## src/rtl/n_bit_alu_pipe.sv

```systemverilog
// Registered ALU stage: accepts an operand pair and an opcode, then buffers each result
// with its status flags in a 2-entry FIFO ahead of the downstream consumer.
module n_bit_alu_pipe #(
  parameter int unsigned Nsize = 4,
  parameter int unsigned CNTW  = 8
) (
  input  logic             clk,
  input  logic             rst,
  input  logic             in_valid,
  output logic             in_ready,
  input  logic [2:0]       op,
  input  logic [Nsize-1:0] a,
  input  logic [Nsize-1:0] b,
  output logic             out_valid,
  input  logic             out_ready,
  output logic [Nsize-1:0] result,
  output logic             zero,
  output logic             carry,
  output logic             ovf,
  output logic [CNTW-1:0]  op_count
);

  localparam int unsigned EntryW = Nsize + 3;
  localparam int unsigned Msb    = Nsize - 1;

  localparam logic [2:0] OpMov = 3'b000;
  localparam logic [2:0] OpNot = 3'b001;
  localparam logic [2:0] OpAdd = 3'b010;
  localparam logic [2:0] OpSub = 3'b011;
  localparam logic [2:0] OpOr  = 3'b100;
  localparam logic [2:0] OpAnd = 3'b101;
  localparam logic [2:0] OpXor = 3'b110;
  localparam logic [2:0] OpSlt = 3'b111;

  logic [EntryW-1:0] mem_q [2];
  logic              wr_ptr_q;
  logic              rd_ptr_q;
  logic [1:0]        count_q;
  logic [CNTW-1:0]   op_count_q;

  logic [Nsize:0]    sum_w;
  logic [Nsize:0]    diff_w;
  logic              add_ovf;
  logic              sub_ovf;
  logic [Nsize-1:0]  res_d;
  logic              carry_d;
  logic              ovf_d;
  logic [EntryW-1:0] entry_d;
  logic              push;
  logic              pop;

  // Subtraction is a + ~b + 1 so its carry-out doubles as "no borrow".
  assign sum_w   = {1'b0, a} + {1'b0, b};
  assign diff_w  = {1'b0, a} + {1'b0, ~b} + {{Nsize{1'b0}}, 1'b1};
  assign add_ovf = (a[Msb] == b[Msb]) && (sum_w[Msb] != a[Msb]);
  assign sub_ovf = (a[Msb] != b[Msb]) && (diff_w[Msb] != a[Msb]);

  always_comb begin
    res_d   = '0;
    carry_d = 1'b0;
    ovf_d   = 1'b0;
    case (op)
      OpMov: res_d = a;
      OpNot: res_d = ~a;
      OpAdd: begin
        res_d   = sum_w[Nsize-1:0];
        carry_d = sum_w[Nsize];
        ovf_d   = add_ovf;
      end
      OpSub: begin
        res_d   = diff_w[Nsize-1:0];
        carry_d = diff_w[Nsize];
        ovf_d   = sub_ovf;
      end
      OpOr:  res_d = a | b;
      OpAnd: res_d = a & b;
      OpXor: res_d = a ^ b;
      OpSlt: res_d = {{(Nsize-1){1'b0}}, diff_w[Msb] ^ sub_ovf};
      default: res_d = '0;
    endcase
  end

  assign entry_d   = {res_d, (res_d == '0), carry_d, ovf_d};
  assign in_ready  = (count_q != 2'd2);
  assign out_valid = (count_q != 2'd0);
  assign push      = in_valid && in_ready;
  assign pop       = out_valid && out_ready;

  always_ff @(posedge clk) begin
    if (rst) begin
      wr_ptr_q   <= 1'b0;
      rd_ptr_q   <= 1'b0;
      count_q    <= 2'd0;
      op_count_q <= '0;
    end else begin
      if (push) begin
        wr_ptr_q <= ~wr_ptr_q;
      end
      if (pop) begin
        rd_ptr_q   <= ~rd_ptr_q;
        op_count_q <= op_count_q + {{(CNTW-1){1'b0}}, 1'b1};
      end
      case ({push, pop})
        2'b10:   count_q <= count_q + 2'd1;
        2'b01:   count_q <= count_q - 2'd1;
        default: count_q <= count_q;
      endcase
    end
  end

  // Storage needs no reset: the occupancy count masks stale entries.
  always_ff @(posedge clk) begin
    if (push && !rst) begin
      mem_q[wr_ptr_q] <= entry_d;
    end
  end

  assign {result, zero, carry, ovf} = out_valid ? mem_q[rd_ptr_q] : '0;
  assign op_count = op_count_q;

endmodule

```

## config.mk

```make
export PLATFORM = ihp-sg13g2
export DESIGN_NAME = n_bit_alu_pipe
export DESIGN_NICKNAME = d
export VERILOG_FILES = /design/src/rtl/n_bit_alu_pipe.sv
export SDC_FILE = /design/constraint.sdc
export NUM_CORES = 1
export LEC_CHECK = 0
export BUFFER_PORTS_ARGS = -buffer_cell sg13g2_buf_2
export CAP_MARGIN = 15
export CORE_ASPECT_RATIO = 0.9
export CORE_MARGIN = 25
export CORE_UTILIZATION = 34
export DETAILED_ROUTE_END_ITERATION = 10
export HOLD_SLACK_MARGIN = 0.03
export SLEW_MARGIN = 20
export SYNTH_ARGS = -nofsm -noshare
export SYNTH_HDL_FRONTEND = slang
export SYNTH_SLANG_ARGS = --single-unit
```

## constraint.sdc

```tcl
create_clock -name clk -period 1.3 [get_ports clk]
set_clock_uncertainty 0.1 [all_clocks]
set_input_delay 0.325 -clock clk [delete_from_list [all_inputs] [get_ports clk]]
set_output_delay 0.325 -clock clk [all_outputs]
set_load 0.005 [all_outputs]
```

## After elaboration in Yosys (flattened, before gate mapping)

Memories as Yosys holds them, arrays and structs flattened. A register that Yosys moved wholly into a read port is not among the register bits.
Index checks and enable logic that the tools add are counted.

| storage, ports and cells | value |
|---|---|
| bits in writable memories | 14 |
| output and inout port bits | 17 |
| word-level logic and storage cells | 52 |
| bits of input ports | 15 |
| ROM bits | 0 |
| memories | 1 |
| register bits | 12 |
| latch bits | 0 |

Memory list:

| name | words | bits a word | rd ports | clocked after memory_dff | write ports | RTL line | RTL |
|---|---|---|---|---|---|---|---|
| mem_q | 2 | 7 | 1 | 1 | 1 | 35 | `logic [EntryW-1:0] mem_q [2];` |

| operators by class | value |
|---|---|
| reduce and logical (&&, ||, !) cells | 10 |
| multiplexer cells | 9 |
| add/subtract/negate cells | 6 |
| eq/ne operators | 14 |
| bitwise gates (word level) | 8 |
| $mul | 0 |
| magnitude comparators | 0 |
| shifts and indexed selects | 0 |
| div/mod/pow operators | 0 |

Operator list:

| operator | number |
|---|---|
| $pmux 4 s8 | 1 |
| $eq 3x3->1 const B | 4 |
| $add 4x4->5 | 2 |
| $add 8x1->8 const B | 1 |
| $not 4->4 | 2 |
| $mux 7 | 1 |
| $eq 3x2->1 const B | 2 |
| $add 5x1->5 const B | 1 |
| $logic_and 1x1->1 | 5 |
| $and 4x4->4 | 1 |
| $logic_not 4->1 | 1 |
| $mux 1 | 4 |
| $or 4x4->4 | 1 |
| $pmux 1 s2 | 2 |
| $pmux 2 s2 | 1 |
| $reduce_bool 2->1 | 2 |
| $xor 4x4->4 | 1 |
| $eq 3x1->1 const B | 1 |
| $logic_not 3->1 | 1 |
| $ne 1x1->1 | 3 |
| $add 2x1->2 const B | 1 |
| $eq 2x1->1 const B | 1 |
| $eq 2x2->1 const B | 1 |
| $ne 2x2->1 const B | 1 |
| 5 further kinds | 6 |

## Longest topological paths before layout

Gate-level depths: netlist of run 1.

| logic depth | value |
|---|---|
| depth after elaboration | 8 |
| depth in mapped cells | 7 |
| gate-level depth less buffers | 6 |

## Worst setup path before layout of run 1

OpenSTA, ideal clock, no wires.

| path | value |
|---|---|
| kind | input to register |
| start | input port a[2] |
| end | memory mem_q[0][2] (netlist bit) |
| stages on the path | 7 |
| buffers on the path | 1 |
| arrival time | 1181 ps |
| path slack | -111 ps |
| library setup time | 130 ps |
| required time | 1070 ps |
| cells stage by stage | buf_8 > nor2b_2 > nor3_2 > or3_1 > a221oi_1 > nand4_1 > o21ai_1 |

| between the ends | value |
|---|---|
| longest elaborated chain between the ends | 7 |
| elaborated cells on any way between the ends | 12 |
| those cells by class | add/sub: 3; eq/ne: 1; mux: 1; bitwise: 5; reduce/logical: 2 |

RTL lines:

| what | RTL line | RTL |
|---|---|---|
| from (decl) | 12 | `input logic [Nsize-1:0] a,` |
| $add 4x4->5 | 54 | `assign diff_w = {1'b0, a} + {1'b0, ~b} + {{Nsize{1'b0}}, 1'b1};` |
| $add 5x1->5 | 54 |  |
| $ne 1x1->1 | 56 | `assign sub_ovf = (a[Msb] != b[Msb]) && (diff_w[Msb] != a[Msb]);` |
| $logic_and 1x1->1 | 56 |  |
| $xor 1x1->1 | 78 | `OpSlt: res_d = {{(Nsize-1){1'b0}}, diff_w[Msb] ^ sub_ovf};` |
| $pmux 4 s8 (*) | 62 | `case (op)` |
| $logic_not 4->1 (*) | 83 | `assign entry_d = {res_d, (res_d == '0), carry_d, ovf_d};` |
| to (decl) | 35 |  |

Every way passes the cells marked *; elsewhere a longest branch is shown, timed or not.

## Worst setup path in the final report of run 1

| path | value |
|---|---|
| start | input port a[0] |
| end | memory mem_q[1][2] (netlist bit) |

The elaborated chain is that of the path after synthesis.

==> reports/results.ini, run 1 <==
[yosys]
syn_area_sq_um=3331
synth.area.mux_share=0.02179
yosysSeqAreaShare=0.3971
synth_comb_area_leader=simple AND/OR/NAND/NOR gates
syn_avg_cell_area_sq_um=14.06
synthFlopType=dfrbpq_1
yosys.area_share.simple=0.3067
ys_seq_elements=27
synth_compound_area_frac=0.1775
synth.distinct_cells=29
synth-xor-area-share=0.05229
ys_warn_count=1
syn_inst=237

[status]
violations=negative setup slack
status=finished, violations left

[power_and_ir_drop]
ir_drop_uv=3779
p_per_area_nw_per_um2=448.8
p_leak_nw=326.3

[critical_path]
cp_data_arrival_time_ps=1290
path_class=in -> reg
startpoint_type=primary input
required_ps=1260
ff2ff_path_depth=7
path_max_fanout=5
crit_path_end_kind=flip-flop

[timing]
hold_viol_final=0
slew_violations=0
max_slew_margin=0.8785
period_needed_ps=1328
fmaxAchievable_mhz=752.9
drv_fanout=0
holdWs_ps=184.8
rsz0062_at_grt=yes
finalSetupViolCount=4
finalWorstSetupSlack_ps=-28.24
worst_pin_slew_ps=304.6
fin_crit_sh=1.022

[global_routing]
grt-busiest-layer=Metal2
grt_util_metal2=0.1148
metal3_usage=0.06958
grt_usage=0.04460
grt_pass1_wl_um=11570
overflow=0
grt_max_degree=9
grt_antenna_before_repair=0
use_metal4=0
first_global_vias=2013

[clock_network]
cts_buffers=5
cts.path.max_buffers=2
cts.sinks=27
ctsHoldBuffers=0
cts_root_buf=buf_4
cts.clk_slew.worst_paths_ps=40
cts_tree=built
insertion_delay_ps=190
htree_levels=2

[finish]
syn_to_final_growth_pct=33.28
nNetsFinal=374
final-seq-area_sq_um=1328
layout_common_cells=buf_1 (54), buf_2 (38), tiehi (27)
fill_cells=593
multiInputGateArea_sq_um=1892
final_cell_area_sq_um=4440
final_common_cell=buf_1
n_antenna_cell=0
final_layout_size_suffix_gt1_frac=0.1732

[floorplan]
rows=24
tapcell.inserted=0
start_util=0.3542
die_area_sq_um=22210
fp.dieH_um=143.9
io_pins=32
die_w_um=154.3
coreArea_sq_um=9406

[route]
drt_iter0_markers=104
first_pass_iters=4
drt-wirelength-per-cell_um=19.52
vias_per_cell=5.464
antenna_left=0
vias=1956
drc=0
drt_wl_total_um=6989

[min_path]
hp-class=reg -> reg
holdPathStages=2

[placed_design]
postPlaceCellArea_sq_um=4193
gp_congestion=0.4937
port_buffers=31
place_hpwl_um=5692

[job]
max-cap-violations=0

state kept, by name, indices dropped and copies added, names as in the netlist, named ones only:
signal	count
mem_q	14
op_count	8
rd_ptr_q	1
wr_ptr_q	1
count_q	2
worst paths after layout:
check	to	from	slack [ps]
min reg2reg	mem_q[1][1]	mem_q[1][1]	180
min	mem_q[1][1]	mem_q[1][1]	180
max reg2reg	mem_q[0][2]	count_q[0]	150
max	mem_q[1][2]	a[0]	-30
logic make-up (layout without fill, tap and decap cells):
logic type	after synthesis	count (layout)
AOI/OAI and AO/OA	58	58
buffers and inverters	19	114
DFF	27	27
and+or+nand+nor	116	116
other	1	27
xor gates and xnor gates	12	12
muxes	4	4
power by group:
group	internal (mW)	switching, mW
Clock	0.144	0.164
Sequential	1.27	0.0414
Combinational	0.187	0.190
Total	1.60	0.395
Yosys cell counts, types with 2 or more instances:
library cell,n,area [sq um]
a21o_1,3,38.10
a21oi_1,23,208.7
a221oi_1,9,130.6
a22oi_1,3,32.55
and2_1,7,63.50
and3_1,4,50.80
buf_1,7,50.80
buf_2,2,18.14
dfrbpq_1,27,1323
inv_1,9,48.99
mux2_1,4,72.58
nand2_1,23,166.9
nand2b_1,22,199.6
nand3_1,7,63.50
nand3b_1,2,25.40
nand4_1,5,54.43
nor2_1,22,159.7
nor2b_1,7,63.50
nor3_1,9,81.65
nor4_1,3,32.66
o21ai_1,20,181.4
or2_1,2,18.14
xnor2_1,3,43.55
xor2_1,9,130.6
per-stage QoR:
step	setup TNS (ps)	setup slack, ps	cells	util	total power, mW
after floorplan	-137.6	-77.84	263	-	1.527
after global placement	-2397	-229.2	348	0.4458	1.664
after detailed placement	-2639	-266.3	348	0.4458	1.672
after CTS	-33.44	-14.49	358	0.4657	1.997
after global routing	-1068	-170.6	358	0.4720	2.095
final	-92.97	-28.24	358	0.4720	1.993
area by class of cell:
| cell class | instances | share of cell area |
|---|---|---|
| Multi-Input combinational cell | 190 | 0.4262 |
| Sequential cell | 27 | 0.2991 |
| Timing Repair Buffer | 99 | 0.2019 |
| Tie cell | 27 | 0.04414 |
| Clock buffer | 5 | 0.01635 |
| Inverter | 9 | 0.01103 |
| Clock inverter | 1 | 0.001226 |
metal layers:
metal | part of all wire | wire length, um
Metal2 | 0.55 | 3830
Metal3 | 0.44 | 3058
Metal4 | 0.014 | 100
Metal5 | 0 | 0
critical path: stages:
cell      delay (ps)
buf_16            50
buf_1             70
nor2b_2           40
o21ai_1          130
a221oi_1         140
a221oi_1         270
nand4_1          160
o21ai_1          100
repair_timing:
item                       4_1_cts  5_1_grt
setup buffers                    4        2
gates resized for setup          8       14
setup endpoints to repair       13       21
pin swaps                       10       17
cloned                           0        0
No activity file was read; power rests on OpenSTA's default activity.
==> run 2, diff against run 1 <==
--- a/config.mk
+++ b/config.mk
@@ -5,6 +5,7 @@
 export SDC_FILE = /design/constraint.sdc
 export NUM_CORES = 1
 export LEC_CHECK = 0
+export ABC_AREA = 1
 export BUFFER_PORTS_ARGS = -buffer_cell sg13g2_buf_2
 export CAP_MARGIN = 15
 export CORE_ASPECT_RATIO = 0.9
@@ -12,6 +13,7 @@
 export CORE_UTILIZATION = 34
 export DETAILED_ROUTE_END_ITERATION = 10
 export HOLD_SLACK_MARGIN = 0.03
+export PLACE_DENSITY = 0.57
 export SLEW_MARGIN = 20
 export SYNTH_ARGS = -nofsm -noshare
 export SYNTH_HDL_FRONTEND = slang
==> run 2 against run 1 <==
Net effect: the run now ends clean; maximum frequency up 7.4%; worst hold slack better by 11 ps; first-iteration DRC count down 53%; non-clock buffer count down 9; cell area down 4.2%; register-to-register slack about the same; routed wire length down 10%; critical path type is now reg -> out; highest routed layer unchanged.
==> reports/results.ini, run 2 <==
[clock_network]
insertion_delay_ps=190
cts.sinks=27
cts_tree=built
cts.path.max_buffers=2
cts_root_buf=buf_4
htree_levels=2
cts_buffers=5
cts.clk_slew.worst_paths_ps=50

[placed_design]
postPlaceCellArea_sq_um=4077
dpl.cell_count=365
gp_congestion=0.4950
port_buffers=31
place_hpwl_um=5188

[timing]
finalSetupTns_ps=0
slew_violations=0
fmaxAchievable_mhz=808.5
rsz0062_at_grt=yes
max_slew_margin=0.9250
finalSetupViolCount=0
period_needed_ps=1237
holdWs_ps=195.9
drv_fanout=0
worst_pin_slew_ps=188.1
fin_crit_sh=0.9515
hold_viol_final=0

[power_and_ir_drop]
p_per_area_nw_per_um2=472.6
power_mw=2.011
p_leak_nw=319.2
ir_drop_uv=2515

[critical_path]
required_ps=880
rr_endpoint=op_count[7]
path_class=reg -> out
ff2ff_path_depth=12
crit_path_end_kind=output pin
cp_data_arrival_time_ps=810
cp-startpoint=count_q[1]
path_max_fanout=8
r2r_slack_ps=140
startpoint_type=flip-flop
timing.rr.start=count_q[1]
crit_end=zero

[finish]
final_cell_area_sq_um=4255
largest_register_ffs=14
n_antenna_cell=0
final_layout_size_suffix_gt1_frac=0.1818
nNetsFinal=390
stdcell_count=374
top_register=mem_q
fill_cells=619
syn_to_final_growth_pct=32.41
layout_common_cells=nand2_1 (52), buf_1 (52), inv_1 (36)

[floorplan]
io_pins=32
die_area_sq_um=21690
coreArea_sq_um=9232
fp.dieH_um=142.2
tapcell.inserted=0
rows=24
die_w_um=152.5
start_util=0.3481

[yosys]
synth_top_cell_area_share=0.4116
yosysMostFrequentCell=nand2_1
synthTopCellsByCount=nand2_1 (55), inv_1 (36), nor2_1 (31)
syn_area_sq_um=3213
ys_seq_elements=27
yosysSeqAreaShare=0.4116
synth.distinct_cells=26
ys_top_cells_by_area=dfrbpq_1 (41%), nand2_1 (12%), a21oi_1 (7.1%)
syn_avg_cell_area_sq_um=12.50
synthFlopType=dfrbpq_1
yosys.area.top_type=dfrbpq_1
syn_inst=257
ys_warn_count=1

[min_path]
holdPathStages=1
hp-class=reg -> reg

[global_routing]
grt_antenna_before_repair=0
grt_pass1_wl_um=9892
grt_usage=0.03944
overflow=0
grt_max_degree=9
first_global_vias=1754

[route]
antenna_left=0
drt_wl_total_um=6272
first_pass_iters=3
drt_iter0_markers=49
drc=0
vias=1767
vias_per_cell=4.725
drt-wirelength-per-cell_um=16.77

[status]
status=completed

[job]
max-cap-violations=0

## run 2: cell types whose count changed in the layout (fill, tap and decap cells not counted), sizes merged, moves of 5 or more
cell	previous run	this run
nand2	23	60
inv	10	40
nand2b	22	5
a221oi	9	0
buf	104	95
nor2	22	31
and2	7	1
xor2	9	3
nand4	5	0
## run 2: metrics by stage
step	setup slack, ps	util
2_1_floorplan	37.64	-
3_5_place_dp	-162.9	0.4416
4_1_cts	10.82	0.4513
3_3_place_gp	-147.5	0.4416
5_1_grt	-14.75	0.4609
6_report	63.11	0.4609
## run 2: power breakdown
part	total [mW]	internal [mW]	switching, mW
clock network	0.317	0.145	0.172
registers	1.31	1.27	0.0396
logic	0.380	0.176	0.204
total	2.01	1.59	0.416
## run 2: cells by family after synthesis
group                  after synthesis  synth area share
AO/OA/AOI/OAI                       45            0.1293
flip-flops                          27            0.4116
other                                1          0.002259
XOR/XNOR                             5           0.02259
AND/OR/NAND/NOR                    134            0.3405
buffers and inverters               44           0.08809
multiplexers                         1          0.005647
## run 2: area by class of cell
class                           count  area [sq um]  area share
Inverter                           39         234.1     0.05501
Clock buffer                        5         72.58     0.01706
Tie cell                           27         196.0     0.04606
Sequential cell                    27          1326      0.3117
Clock inverter                      1         5.443    0.001279
Multi-Input combinational cell    185          1640      0.3855
Timing Repair Buffer               90         780.2      0.1834
## run 2: worst min-delay path by stage
stage                            from          end  slack, ps
after global placement       rd_ptr_q    flip-flop        170
after detailed placement     rd_ptr_q    flip-flop        180
final                        rd_ptr_q    flip-flop        200
after global routing      mem_q[0][2]  mem_q[0][2]        210
after floorplan              rd_ptr_q    flip-flop        160
after CTS                    rd_ptr_q     rd_ptr_q        200
## run 2: timing repair
action,4_1_cts,5_1_grt
hold buffers,0,0
gates cloned,0,0
pin swaps,0,1
endpoints found under the setup margin,7,15
gates resized for setup,4,13
setup buffers,0,3
## run 2: layer usage
metal / track usage / wire length [um] / up-vias
Metal4: 0 / 33 / 0
Metal2: 0.09736 / 3445 / 712
Metal3: 0.06457 / 2793 / 6
Metal5: 0 / 0 / -
Metal1: - / - / 1049
## run 2: worst max-delay path, stage by stage, from the launching register on
cell and delay [ps]:
dfrbpq_2 230, inv_8 30, nand2_2 40, buf_8 80
o21ai_1 50, a21oi_1 90, buf_2 100
==> run 3, diff against run 2 <==
==> constraint.sdc (replaced) <==
create_clock -name clk -period 1.1 [get_ports clk]
set_clock_uncertainty 0.1 [all_clocks]
set_input_delay 0.275 -clock clk [delete_from_list [all_inputs] [get_ports clk]]
set_output_delay 0.275 -clock clk [all_outputs]
set_load 0.005 [all_outputs]
==> run 3 against run 2 <==
Net effect: the flow now finishes with violations (negative setup slack); non-clock buffer count rose by 29; sequential cell count is the same; cell count rose by 8.3%; largest power group unchanged; critical path depth unchanged; register-to-register slack got worse by 210 ps; combinational power up 48%; worst hold slack better by 2.4 ps; critical endpoint unchanged; largest cell class unchanged; count of clock-buffer cells in the layout rose by 2; global-route usage up 0.37 points.
==> reports/results.ini, run 3 (same netlist as run 2, synthesis figures left out) <==
[timing]
drv_fanout=0
worst_pin_slew_ps=183.0
hold_viol_final=0
rsz0062_at_grt=yes
slew_violations=0
finalSetupViolCount=14
period_needed_ps=1176
max_slew_margin=0.9270
holdWs_ps=198.3
fmaxAchievable_mhz=850.0
finalSetupTns_ps=-657.9
fin_crit_sh=1.069
finalWorstSetupSlack_ps=-76.42

[floorplan]
die_area_sq_um=21690
coreArea_sq_um=9232
tapcell.inserted=0
die_w_um=152.5
rows=24
start_util=0.3481
fp.dieH_um=142.2
io_pins=32

[power_and_ir_drop]
pwr-share-comb=0.223
p_per_area_nw_per_um2=508.3
netSwitchingFraction=0.2174
ir_drop_uv=4940
seqPwrFrac=0.614
power_mw=2.531
switchingPower_mw=0.5504
clkPwrFrac=0.163
p_leak_nw=290.6
p_int_mw=1.981

[route]
vias=1933
drt_wl_total_um=6982
antenna_left=0
drc=0
drt_iter0_markers=78
first_pass_iters=4
dr_wl_metal3_um=3048
vias_per_cell=4.773
drt-wirelength-per-cell_um=17.24
route.metal4.wl_um=148
wl_metal2_um=3784

[clock_network]
insertion_delay_ps=200
cts.clk_slew.worst_paths_ps=50
cts_root_buf=buf_4
cts.sinks=27
cts_tree=built
cts_buffers=5
htree_levels=2
cts.path.max_buffers=2

[placed_design]
pre_cts_ws_ps=-288.0
gp_congestion=0.4819
place_hpwl_um=5370
port_buffers=31
postPlaceCellArea_sq_um=4255
dpl.cell_count=378

[global_routing]
grt_pass1_wl_um=10820
grt_usage=0.04316
grt_max_degree=9
first_global_vias=1959
grt_antenna_before_repair=0
overflow=0

[finish]
stdcell_count=405
nNetsFinal=419
largest_register_ffs=14
final_layout_size_suffix_gt1_frac=0.3160
final_common_cell=buf_1
fin_util=0.5395
top_register=mem_q
syn_to_final_growth_pct=55.00
n_antenna_cell=0
layout_common_cells=buf_1 (73), nand2_1 (33), buf_2 (31)
final_cell_area_sq_um=4981

[critical_path]
path_class=reg -> out
crit_path_end_kind=output pin
required_ps=720
cp_data_arrival_time_ps=800
path_max_fanout=8
startpoint_type=flip-flop

[min_path]
hp-class=reg -> reg

[job]
max-cap-violations=0

[status]
violations=negative setup slack
status=finished, violations left

==> run 3: what timing repair did <==
item	4_1_cts	5_1_grt
gates resized for setup	25	61
endpoints found under the setup margin	22	28
hold buffers	0	0
setup buffers	7	15
hold endpoints to repair	0	0
pin swaps	15	37
==> run 3: critical path, cell delays in order (launching register included) <==
cell      delay (ps)
dfrbpq_2         220
inv_8             30
nand2_2           40
buf_8             90
o21ai_1           40
a21oi_1           90
buf_2            100
==> run 3: cell type report <==
| cell class | instances | area (sq um) |
|---|---|---|
| fill | 572 | 4251 |
| multi-input combinational | 185 | 1840 |
| sequential | 27 | 1326 |
| timing repair buffer | 119 | 1266 |
| inverter | 39 | 259.5 |
| tie | 27 | 196.0 |
| clock buffer | 7 | 87.09 |
| clock inverter | 1 | 5.443 |
==> run 3: routing by layer <==
metal,up-vias,part of all wire,GRT usage
Metal5,-,0,0
Metal2,803,0.54,0.1070
Metal1,1107,-,-
Metal4,0,0.021,0
Metal3,23,0.44,0.07031
==> run 3: worst paths after layout <==
kind	end	depth (start not counted)	slack [ps]	start
hold / removal	mem_q[1][0]	2	200	mem_q[1][0]
setup / recovery	zero	6	-80	count_q[1]
hold reg to reg	mem_q[1][0]	2	200	mem_q[1][0]
setup reg to reg	op_count[7]	12	-70	count_q[1]
==> run 3: power groups by stage <==
stage | clock network (mW) | registers, mW | logic (mW)
floorplan | 0 | 1.56 | 0.260
global placement | 0 | 1.57 | 0.443
detailed placement | 0 | 1.57 | 0.452
CTS | 0.427 | 1.55 | 0.491
global route | 0.471 | 1.56 | 0.638
finish | 0.412 | 1.55 | 0.564
